### src/rtl/trivium_session_ctrl.sv
// Session controller between the UART byte interfaces and the Trivium core.
// It collects a 10-byte key and a 10-byte IV, loads the core, runs the warm-up,
// then encrypts each received byte with 8 keystream bits and hands it to the TX.
// Ports:
//   clk, rst             clock, synchronous active-high reset
//   rx_data/rx_valid     byte strobe from the UART receiver
//   tx_data/tx_valid     ciphertext byte to the UART transmitter, held until tx_ready
//   tx_ready             transmitter accepts when tx_valid & tx_ready
//   core_key/core_iv     80-bit key/IV to the core, byte n at bits [8n+7:8n]
//   core_init            one-cycle load pulse to the core
//   core_en              core step enable
//   core_z               keystream bit of the current core state
//   state_o              current state (KEY=0 .. SEND=6)
//   overrun              sticky flag: a byte arrived while busy and was dropped
module trivium_session_ctrl #(
  parameter int unsigned WARMUP = 1152
) (
  input  logic        clk,
  input  logic        rst,
  input  logic [7:0]  rx_data,
  input  logic        rx_valid,
  output logic [7:0]  tx_data,
  output logic        tx_valid,
  input  logic        tx_ready,
  output logic [79:0] core_key,
  output logic [79:0] core_iv,
  output logic        core_init,
  output logic        core_en,
  input  logic        core_z,
  output logic [2:0]  state_o,
  output logic        overrun
);

  localparam int unsigned NBYTES = 10;
  localparam int unsigned CNT_W  = 4;
  localparam int unsigned WARM_W = (WARMUP > 1) ? $clog2(WARMUP) : 1;

  typedef enum logic [2:0] {
    S_KEY  = 3'd0,
    S_IV   = 3'd1,
    S_INIT = 3'd2,
    S_WARM = 3'd3,
    S_RUN  = 3'd4,
    S_GEN  = 3'd5,
    S_SEND = 3'd6
  } state_e;

  state_e             state_q;
  logic [CNT_W-1:0]   cnt_q;
  logic [WARM_W-1:0]  wcnt_q;
  logic [2:0]         bit_q;
  logic [7:0]         pt_q;
  logic [7:0]         ct_q;
  logic [7:0]         ct_d;
  logic [79:0]        key_q;
  logic [79:0]        iv_q;
  logic               init_q;
  logic               en_q;
  logic               txv_q;
  logic [7:0]         txd_q;
  logic               ovr_q;

  // Ciphertext with the current step's keystream bit folded into position bit_q.
  always_comb begin
    ct_d        = ct_q;
    ct_d[bit_q] = pt_q[bit_q] ^ core_z;
  end

  // Session FSM; every output is a register updated here.
  always_ff @(posedge clk) begin
    if (rst) begin
      state_q <= S_KEY;
      cnt_q   <= '0;
      wcnt_q  <= '0;
      bit_q   <= '0;
      pt_q    <= '0;
      ct_q    <= '0;
      key_q   <= '0;
      iv_q    <= '0;
      init_q  <= 1'b0;
      en_q    <= 1'b0;
      txv_q   <= 1'b0;
      txd_q   <= '0;
      ovr_q   <= 1'b0;
    end else begin
      init_q <= 1'b0;
      case (state_q)
        S_KEY: begin
          if (rx_valid) begin
            key_q[{cnt_q, 3'b000} +: 8] <= rx_data;
            if (cnt_q == CNT_W'(NBYTES - 1)) begin
              cnt_q   <= '0;
              state_q <= S_IV;
            end else begin
              cnt_q <= cnt_q + CNT_W'(1);
            end
          end
        end
        S_IV: begin
          if (rx_valid) begin
            iv_q[{cnt_q, 3'b000} +: 8] <= rx_data;
            if (cnt_q == CNT_W'(NBYTES - 1)) begin
              cnt_q   <= '0;
              init_q  <= 1'b1;
              state_q <= S_INIT;
            end else begin
              cnt_q <= cnt_q + CNT_W'(1);
            end
          end
        end
        S_INIT: begin
          // Enable rises the cycle after the load pulse so the two never overlap.
          en_q    <= 1'b1;
          wcnt_q  <= '0;
          state_q <= S_WARM;
          if (rx_valid) ovr_q <= 1'b1;
        end
        S_WARM: begin
          if (wcnt_q == WARM_W'(WARMUP - 1)) begin
            en_q    <= 1'b0;
            state_q <= S_RUN;
          end else begin
            wcnt_q <= wcnt_q + WARM_W'(1);
          end
          if (rx_valid) ovr_q <= 1'b1;
        end
        S_RUN: begin
          if (rx_valid) begin
            pt_q    <= rx_data;
            ct_q    <= '0;
            bit_q   <= '0;
            en_q    <= 1'b1;
            state_q <= S_GEN;
          end
        end
        S_GEN: begin
          ct_q <= ct_d;
          if (bit_q == 3'd7) begin
            en_q    <= 1'b0;
            txv_q   <= 1'b1;
            txd_q   <= ct_d;
            state_q <= S_SEND;
          end else begin
            bit_q <= bit_q + 3'd1;
          end
          if (rx_valid) ovr_q <= 1'b1;
        end
        S_SEND: begin
          if (tx_ready) begin
            txv_q   <= 1'b0;
            state_q <= S_RUN;
          end
          // A byte arriving on the transfer cycle itself is still dropped.
          if (rx_valid) ovr_q <= 1'b1;
        end
        default: state_q <= S_KEY;
      endcase
    end
  end

  assign tx_data   = txd_q;
  assign tx_valid  = txv_q;
  assign core_key  = key_q;
  assign core_iv   = iv_q;
  assign core_init = init_q;
  assign core_en   = en_q;
  assign state_o   = state_q;
  assign overrun   = ovr_q;

endmodule

### config.mk
export PLATFORM = ihp-sg13g2
export DESIGN_NAME = trivium_session_ctrl
export DESIGN_NICKNAME = d
export VERILOG_FILES = /design/src/rtl/trivium_session_ctrl.sv
export SDC_FILE = /design/constraint.sdc
export NUM_CORES = 1
export LEC_CHECK = 0
export ABC_AREA = 1
export BUFFER_PORTS_ARGS = -buffer_cell sg13g2_buf_2
export CAP_MARGIN = 30
export CORE_MARGIN = 17
export CORE_UTILIZATION = 30
export CTS_CLUSTER_DIAMETER = 150
export DETAILED_ROUTE_END_ITERATION = 6
export GPL_TIMING_DRIVEN = 0
export SLEW_MARGIN = 20
export SYNTH_ARGS = -nofsm -noshare
export SYNTH_HDL_FRONTEND = slang
export SYNTH_SLANG_ARGS = --single-unit
export TNS_END_PERCENT = 5
### constraint.sdc
create_clock -name clk -period 1.6 [get_ports clk]
set_input_delay 0.16 -clock clk [delete_from_list [all_inputs] [get_ports clk]]
set_output_delay 0.16 -clock clk [all_outputs]
set_load 0.05 [all_outputs]
==> flow_summary_export.csv, run 1 <==
group,metric,value,unit
critical_path,rrSetupSlack,0.08,ns
critical_path,r2r_cells,11,
clock_tree,clockBufferDepth,3,
cells_and_area,fin_area,22000,sq um
sta,final_max_slew_viol_count,0,
sta,fin_crit_sh,95.3,%
synthesis,synth.top_cells.by_area,"dfrbpq_1, a21oi_1, o21ai_1",
power_and_ir_drop,seqPwrFrac,56.5,%
floorplanning,die_y,270,um
floorplanning,dieArea,72800,sq um
floorplanning,taps,0,
sta,tightestPinTransition,0.352,ns
synthesis,synth_seq_cells,208,
synthesis,ys_types,29,
cells_and_area,multi_input_area,5390,sq um
sta,min_period,1.52,ns
power_and_ir_drop,pwr-share-clk,32.5,%
min_path,min_path_cells,3,
floorplanning,initial_core_util,30.8,%
critical_path,required,1.77,ns
synthesis,synth_top_area_share,61.1,%
sta,rsz0062_at_grt,"yes",
floorplanning,fp-row-count,61,
route,post-route-drc-count,0,
power_and_ir_drop,cellPowerDensity,599,nW/um^2
power_and_ir_drop,total_power,13.2,mW
global_route,grt_usage,7.78,%
job,drv_cap,0,
synthesis,syn_inst,970,
sta,drv_fanout,0,
clock_tree,cts_hold_buf,0,
min_path,hold_path.class,"in2reg",
critical_path,start_kind,"register",
cells_and_area,area_delta_synth_final,31.6,%
clock_tree,numCtsBuffers,31,
placement,dp_hpwl,35000,um
sta,fin_ws,0.0755,ns
route,drtIter0Drc,390,
min_path,hp-start,"rx_valid",
clock_tree,cts_tree,"done",
critical_path,endpoint_kind,"register",
cells_and_area,seq_area,10200,sq um
sta,hold_viol,0,
critical_path,r2r-end,"core_iv[15]",
global_route,grt_remaining_overflow,0,
power_and_ir_drop,power.leakage,2130,nW
power_and_ir_drop,peakVddDrop,7.36,mV
critical_path,crit_type,"reg2reg",
critical_path,path_cells,"nor2_2 -> inv_2 -> nor2_2 -> inv_4 -> nor2_2 -> buf_1 -> nand2_1 -> buf_1 -> buf_1 -> o21ai_1 -> a21oi_1",
synthesis,synth.avg_cell_area,17.2,sq um
floorplanning,coreArea,54200,sq um
critical_path,r2r-start,"state_o[2]",
critical_path,max_stage_delay,0.22,ns
clock_tree,insertion_delay,0.30,ns
placement,dpl-instance-area,20300,sq um
cells_and_area,diodes,0,
route,firstDrtPassIters,4,
global_route,grt_start_max_net_pins,9,
sta,fin_setup_tns,0,ns
global_route,grt_pass1_wl,64100,um
critical_path,crit_path_top_delay_cell,"dfrbpq_2",
route,wl,44100,um
power_and_ir_drop,p_comb_share,11.0,%
placement,place.port_buffers,187,
sta,timing.fmax,656,MHz
clock_tree,ctsHtreeMaxLevel,2,
global_route,grt_pass1_vias,8442,
route,vias_per_cell,5.52,
clock_tree,cts_sinks,208,
sta,setup_viol,0,
synthesis,synth.yosys.seq_area_share,61.1,%
route,routed-via-count,8173,
cells_and_area,nNetsFinal,1493,
global_route,antenna_found_initial,0,
power_and_ir_drop,swShare,20.4,%
synthesis,syn_area,16700,sq um
floorplanning,die_w,270,um
cells_and_area,n_fill_cell,3390,
floorplanning,ios,188,
run_status,status,"complete, no violations",
placement,dpl_worst_slack,-0.516,ns
sta,skew,0.0106,ns
power_and_ir_drop,switching_power,2.69,mW
min_path,whs_endpoint,"overrun",
route,ant_nets,0,
placement,gp_congestion,0.537,
clock_tree,root_buffer,"buf_8",
clock_tree,clk_pin_slew,0.03,ns
power_and_ir_drop,internal-power,10.5,mW
critical_path,worst_ep_arrival_time,1.70,ns
cells_and_area,drive_above_1_share,20.4,%
sta,maxSlewHeadroom,86.0,%
synthesis,synth_largest_area_cell,"dfrbpq_1",
synthesis,ys_warn_count,1,
critical_path,cp_max_fo,8,
route,routedWlPerCell,29.8,um
## worst max-delay path by stage
| stage | startpoint | endpoint | slack, ns | cells after the start |
|---|---|---|---|---|
| 3_3_place_gp | state_o[2] | core_iv[30] | -0.07 | 10 |
| 4_1_cts | cnt_q[0] | core_key[6] | 0.00005 | 13 |
| 5_1_grt | state_o[0] | tx_data[5] | -0.04 | 9 |
| 6_report | state_o[2] | core_iv[15] | 0.08 | 11 |
| 2_1_floorplan | state_o[2] | core_iv[30] | 0.19 | 10 |
| 3_5_place_dp | state_o[2] | core_iv[30] | -0.52 | 12 |
## sequential cells by signal (all words and copies together) (netlist names)
name and cells:
overrun 1, tx_data 8, tx_valid 1, state_o 3, cnt_q 4, ct_q 7
core_en 1, pt_q 8, bit_q 3, wcnt_q 11, core_init 1, core_iv 80
core_key 80
## layer usage
metal   global-route usage, %  routed length [um]
Metal5                      0                  10
Metal3                   12.9               20000
Metal2                   18.8               23400
Metal4                 0.0648                 696
## through the flow
stage	hold WS (ns)	util, %	cells
5_1_grt	0.0495	40.5	1480
2_1_floorplan	0.265	-	1177
3_5_place_dp	0.278	37.5	1424
6_report	0.0816	40.5	1480
4_1_cts	0.0483	40.2	1468
3_3_place_gp	0.277	36.7	1364
## cell usage after synthesis (all sizes together)
library cell	instances
nand3	35
nor3	30
nand4	2
tiehi	1
o21ai	179
a22oi	1
nand3b	1
inv	101
and2	2
buf	55
nand2b	4
a21oi	198
nor4	3
dfrbpq	208
nor2	70
nor2b	4
and3	1
or2	5
a21o	1
nand2	69
## cell families (layout without fill, tap and decap cells)
kind of cell | count (synthesis) | after routing | share of synthesized area, %
AOI/OAI and AO/OA | 379 | 379 | 20.7
and+or+nand+nor | 226 | 226 | 11.5
DFF | 208 | 208 | 61.1
buffers and inverters | 156 | 459 | 6.69
other | 1 | 208 | 0.0435
## critical path: cells and delay by family, from the launching register on
family                 cells  cell delay (ns)
and+or+nand+nor            4             0.48
DFF                        1             0.22
buffers and inverters      5             0.50
AOI/OAI and AO/OA          2             0.18
## power groups by stage
stage	logic [mW]	registers (mW)	clock network [mW]
floorplan	0.577	7.78	0
global placement	1.32	7.49	0
detailed placement	1.38	7.49	0
CTS	1.40	7.43	4.32
global route	1.58	7.45	4.51
finish	1.44	7.43	4.28
## cells in the final DEF, fill, tap and decap left out, drive strengths merged, types with 2 or more instances in the layout
cell type	netlist	routed
buf	55	358
tiehi	1	208
dfrbpq	208	208
a21oi	198	198
o21ai	179	179
inv	101	101
nor2	70	70
nand2	69	69
nand3	35	35
nor3	30	30
or2	5	5
nor2b	4	4
nand2b	4	4
nor4	3	3
and2	2	2
nand4	2	2
## cell type report
cell class / count / share of cell area, %
inverter: 101 / 2.62
sequential: 208 / 46.4
timing repair buffer: 270 / 10.7
buffer: 55 / 2.51
multi-input combinational: 605 / 24.5
tie: 208 / 6.87
clock buffer: 33 / 6.32
## what timing repair did
| item | 4_1_cts | 5_1_grt |
|---|---|---|
| pin swaps | 9 | 8 |
| setup endpoints to repair | 65 | 91 |
| setup buffers | 11 | 12 |
| gates resized for setup | 8 | 20 |
Power figures use the tool's default switching activity.
==> run 2, diff against run 1 <==
--- a/config.mk
+++ b/config.mk
@@ -13,6 +13,7 @@
 export CTS_CLUSTER_DIAMETER = 150
 export DETAILED_ROUTE_END_ITERATION = 6
 export GPL_TIMING_DRIVEN = 0
+export REMOVE_ABC_BUFFERS = 1
 export SLEW_MARGIN = 20
 export SYNTH_ARGS = -nofsm -noshare
 export SYNTH_HDL_FRONTEND = slang
==> run 2 against run 1 <==
Compared with the run above: global-route usage shrank 0.077 points; register-to-register slack improved by 0.06 ns; maximum frequency up 3.9%; core utilization is 0.50 points lower; sequential power about the same; clock skew shrank 0.0025 ns; clock power about the same; non-clock buffer count down 27; via count fell by 2.4%; routed wire length fell by 1.5%; cell area shrank 1.2%; largest power group unchanged.
==> flow_summary_export.csv, run 2 (synthesis results as in run 1) <==
group,metric,value,unit
sta,maxSlewHeadroom,80.4,%
floorplanning,die_w,270,um
global_route,grt_remaining_overflow,0,
global_route,antenna_found_initial,0,
critical_path,rrSetupSlack,0.13,ns
job,drv_cap,0,
power_and_ir_drop,power.leakage,2130,nW
route,drtIter0Drc,368,
floorplanning,taps,0,
global_route,grt_pass1_wl,63900,um
critical_path,worst_ep_arrival_time,1.65,ns
route,wl,43400,um
global_route,grt_start_max_net_pins,9,
min_path,hold_path.class,"in2reg",
critical_path,required,1.78,ns
route,vias_per_cell,5.49,
sta,min_period,1.47,ns
power_and_ir_drop,internal-power,10.4,mW
placement,gp_congestion,0.546,
min_path,whs_endpoint,"overrun",
cells_and_area,area_delta_synth_final,30.0,%
sta,drv_fanout,0,
floorplanning,coreArea,54200,sq um
power_and_ir_drop,seqPwrFrac,56.9,%
sta,whs,0.0688,ns
sta,skew,0.00812,ns
floorplanning,ios,188,
critical_path,cp_max_fo,8,
clock_tree,clk_pin_slew,0.03,ns
critical_path,r2r-end,"core_iv[31]",
cells_and_area,n_fill_cell,3414,
clock_tree,numCtsBuffers,31,
critical_path,r2r_cells,12,
route,firstDrtPassIters,4,
placement,dpl-instance-area,20100,sq um
power_and_ir_drop,swShare,20.5,%
route,metal3_wirelength,19800,um
sta,final_max_slew_viol_count,0,
cells_and_area,fin_area,21700,sq um
power_and_ir_drop,cellPowerDensity,604,nW/um^2
cells_and_area,drive_above_1_share,20.0,%
critical_path,crit_type,"reg2reg",
min_path,min_path_cells,3,
floorplanning,fp-row-count,61,
floorplanning,dieArea,72800,sq um
floorplanning,initial_core_util,30.8,%
sta,timing.fmax,681,MHz
route,ant_nets,0,
clock_tree,ctsHtreeMaxLevel,2,
clock_tree,cts_sinks,208,
power_and_ir_drop,p_comb_share,10.1,%
power_and_ir_drop,switching_power,2.69,mW
sta,setup_viol,0,
cells_and_area,mostFrequentLayoutCell,"buf_2",
power_and_ir_drop,peakVddDrop,11.3,mV
route,post-route-drc-count,0,
placement,place.port_buffers,187,
sta,hold_viol,0,
cells_and_area,final_cell_mix,"buf_2, tiehi, dfrbpq_1",
clock_tree,cts_tree,"done",
route,drt-metal2-wl,23000,um
min_path,hp-start,"rx_valid",
cells_and_area,diodes,0,
cells_and_area,fin_util,40.0,%
placement,dp_hpwl,34200,um
cells_and_area,nNetsFinal,1466,
sta,tightestPinTransition,0.491,ns
global_route,grt_pass1_vias,8323,
power_and_ir_drop,pwr-share-clk,32.9,%
clock_tree,clockBufferDepth,3,
route,routed-via-count,7979,
global_route,grt_usage,7.70,%
critical_path,r2r-start,"state_o[2]",
run_status,status,"complete, no violations",
sta,fin_crit_sh,91.7,%
route,routedWlPerCell,29.9,um
sta,fin_setup_tns,0,ns
floorplanning,die_y,270,um
clock_tree,root_buffer,"buf_8",
critical_path,endpoint_kind,"register",
clock_tree,insertion_delay,0.30,ns
critical_path,start_kind,"register",
route,routed-wl-metal4,674,um
-- run 2: cell types whose count changed in the layout (fill, tap and decap cells not counted), sizes merged --
cell         previous run  this run
dlygate4sd3             0         1
buf                   358       330
-- run 2: how the worst max path moves through the flow --
stage / from / depth (start not counted) / slack, ns / to
floorplan: rst / 3 / -0.61 / cnt_q[2]
global placement: rst / 4 / -2.13 / state_o[0]
detailed placement: state_o[2] / 12 / -0.36 / core_iv[53]
CTS: cnt_q[0] / 11 / 0.03 / core_key[7]
global route: rst / 10 / -0.006 / core_iv[62]
finish: state_o[2] / 12 / 0.13 / core_iv[31]
-- run 2: worst max-delay path: stages, from the launching register on --
cell	delay, ns
dfrbpq_2	0.22
nor2_2	0.07
inv_2	0.05
nor2_2	0.13
inv_4	0.06
nor2_2	0.10
inv_4	0.06
buf_8	0.10
nor4_2	0.14
buf_2	0.15
buf_4	0.14
o21ai_1	0.08
a21oi_2	0.06
-- run 2: cell type report --
type / count / area (sq um) / area share [%]
Sequential cell: 208 / 10200 / 47.0
Multi-Input combinational cell: 605 / 5390 / 24.8
Timing Repair Buffer: 298 / 2640 / 12.2
Tie cell: 208 / 1510 / 6.96
Clock buffer: 33 / 1390 / 6.40
Inverter: 101 / 575 / 2.65
-- run 2: power groups by stage --
stage	Clock (mW)	Sequential, mW	Combinational [mW]
after floorplan	0	7.79	0.520
after global placement	0	7.51	1.25
after detailed placement	0	7.51	1.31
after CTS	4.37	7.45	1.32
after global routing	4.56	7.47	1.46
final	4.31	7.46	1.33
-- run 2: per-layer routing --
metal   up-vias  share of wire [%]  global-route usage (%)
Metal5        -                  0                       0
Metal1     4220                  -                       -
Metal3      121                 46                    12.8
Metal2     3638                 53                    18.6
Metal4        0                1.6                       0
-- run 2: through the flow --
stage	cells	power, mW	setup slack [ns]
final	1453	13.1	0.132
after global routing	1453	13.5	-0.00581
after CTS	1444	13.1	0.0289
after detailed placement	1407	8.82	-0.355
after global placement	1309	8.75	-2.13
after floorplan	1122	8.31	-0.612
-- run 2: timing repair --
action	in CTS	in global routing
hold buffers	1	0
setup buffers	4	9
gates resized for setup	17	28
hold endpoints to repair	1	0
endpoints found under the setup margin	71	114
pin swaps	3	4
==> run 3, diff against run 2 <==
--- a/config.mk
+++ b/config.mk
@@ -13,6 +13,7 @@
 export CTS_CLUSTER_DIAMETER = 150
 export DETAILED_ROUTE_END_ITERATION = 6
 export GPL_TIMING_DRIVEN = 0
+export MAX_ROUTING_LAYER = Metal4
 export REMOVE_ABC_BUFFERS = 1
 export SLEW_MARGIN = 20
 export SYNTH_ARGS = -nofsm -noshare
==> run 3 against run 2 <==
Compared with the run above: sequential power hardly changed; highest routed layer unchanged; clock skew hardly changed; flip-flop and latch count stayed put; critical endpoint is now core_iv[21].
==> flow_summary_export.csv, run 3 (synthesis results as in run 1) <==
group,metric,value,unit
run_status,status,"complete, no violations",
cells_and_area,n_fill_cell,3420,
critical_path,start_kind,"register",
sta,tightestPinTransition,0.475,ns
global_route,grt_usage,10.7,%
sta,rsz0062_at_grt,"yes",
clock_tree,cts_sinks,208,
sta,maxSlewHeadroom,81.0,%
route,vias_per_cell,5.51,
clock_tree,numCtsBuffers,31,
clock_tree,clk_pin_slew,0.03,ns
route,routedWlPerCell,30.0,um
route,post-route-drc-count,0,
job,drv_cap,0,
placement,gp_congestion,0.683,
global_route,grt_pass1_wl,63900,um
cells_and_area,nNetsFinal,1460,
placement,place.port_buffers,187,
clock_tree,root_buffer,"buf_8",
floorplanning,fp-row-count,61,
clock_tree,clockBufferDepth,3,
sta,timing.fmax,678,MHz
route,drtIter0Drc,343,
cells_and_area,area_delta_synth_final,29.8,%
cells_and_area,diodes,0,
critical_path,endpoint_kind,"register",
route,metal3_wirelength,19800,um
cells_and_area,final_cell_mix,"buf_2, tiehi, dfrbpq_1",
critical_path,required,1.77,ns
clock_tree,insertion_delay,0.30,ns
power_and_ir_drop,power.leakage,2130,nW
clock_tree,cts_tree,"done",
route,ant_nets,0,
critical_path,cp_max_fo,8,
sta,skew,0.00769,ns
floorplanning,die_w,270,um
floorplanning,taps,0,
sta,final_max_slew_viol_count,0,
sta,drv_fanout,0,
global_route,grt_pass1_vias,8396,
critical_path,crit_type,"reg2reg",
global_route,grt_remaining_overflow,0,
sta,hold_viol,0,
sta,min_period,1.48,ns
route,routed.top_layer,"Metal4",
route,wl,43400,um
sta,setup_viol,0,
cells_and_area,mostFrequentLayoutCell,"buf_2",
sta,fin_setup_tns,0,ns
sta,fin_crit_sh,92.2,%
placement,dp_hpwl,34200,um
placement,dpl_worst_slack,-0.355,ns
floorplanning,coreArea,54200,sq um
power_and_ir_drop,cellPowerDensity,605,nW/um^2
floorplanning,dieArea,72800,sq um
sta,fin_ws,0.124,ns
route,drt-metal2-wl,22900,um
clock_tree,ctsHtreeMaxLevel,2,
power_and_ir_drop,peakVddDrop,11.3,mV
critical_path,worst_ep_arrival_time,1.65,ns
route,firstDrtPassIters,5,
route,routed-via-count,7979,
cells_and_area,drive_above_1_share,20.2,%
global_route,antenna_found_initial,0,
floorplanning,die_y,270,um
route,routed-wl-metal4,611,um
floorplanning,initial_core_util,30.8,%
floorplanning,ios,188,
global_route,grt_start_max_net_pins,9,
min_path,hold_path.class,"in2reg",
[run 3: path summary, 6_finish.rpt]
check              start           to  slack, ns  cells after the start
max             cnt_q[3]  core_iv[21]       0.12                      9
min             rx_valid      overrun       0.07                      3
max reg2reg     cnt_q[3]  core_iv[21]       0.12                      9
min reg2reg  core_iv[60]  core_iv[60]       0.28                      2
[run 3: layer usage]
| layer | vias to the layer above | GRT usage, % |
|---|---|---|
| Metal1 | 4197 | - |
| Metal2 | 3659 | 18.6 |
| Metal3 | 123 | 12.8 |
| Metal4 | 0 | 0 |
| Metal5 | - | - |
[run 3: cell type report]
cell class | instances | area, sq um | share of cell area (%)
flip-flops and latches | 208 | 10200 | 47.1
multi-input cells | 605 | 5390 | 24.9
repair buffers | 292 | 2600 | 12.0
tie cells | 208 | 1510 | 6.97
clock buffers | 33 | 1390 | 6.41
inverters | 101 | 575 | 2.66
[run 3: what timing repair did]
item,in CTS,in global routing
endpoints found under the setup margin,71,114
setup buffers,4,3
pin swaps,3,4
hold endpoints to repair,1,0
gates cloned,0,0
hold buffers,1,0
resized for setup,17,29
[run 3: where the power goes]
group	switching (mW)	internal (mW)	total, mW
sequential	0.119	7.34	7.46
combinational	1.02	0.314	1.33
clock	1.55	2.76	4.31
[run 3: metrics by stage]
stage          power [mW]  hold slack [ns]  util (%)  cell area [sq um]  std cells
6_report             13.1           0.0683      39.9              21700       1447
3_5_place_dp         8.82            0.280      37.0              20100       1407
4_1_cts              13.1           0.0427      39.7              21500       1444
5_1_grt              13.5           0.0527      39.9              21700       1447
3_3_place_gp         8.75            0.276      35.7              19300       1309
2_1_floorplan        8.31            0.213         -              17600       1122
[run 3: critical path: stages, from the launching register on]
cell	delay (ns)
dfrbpq_1	0.26
inv_1	0.14
o21ai_1	0.12
nor2_2	0.12
nand2_1	0.16
nor2_2	0.10
buf_2	0.14
buf_2	0.14
o21ai_1	0.07
a21oi_1	0.09
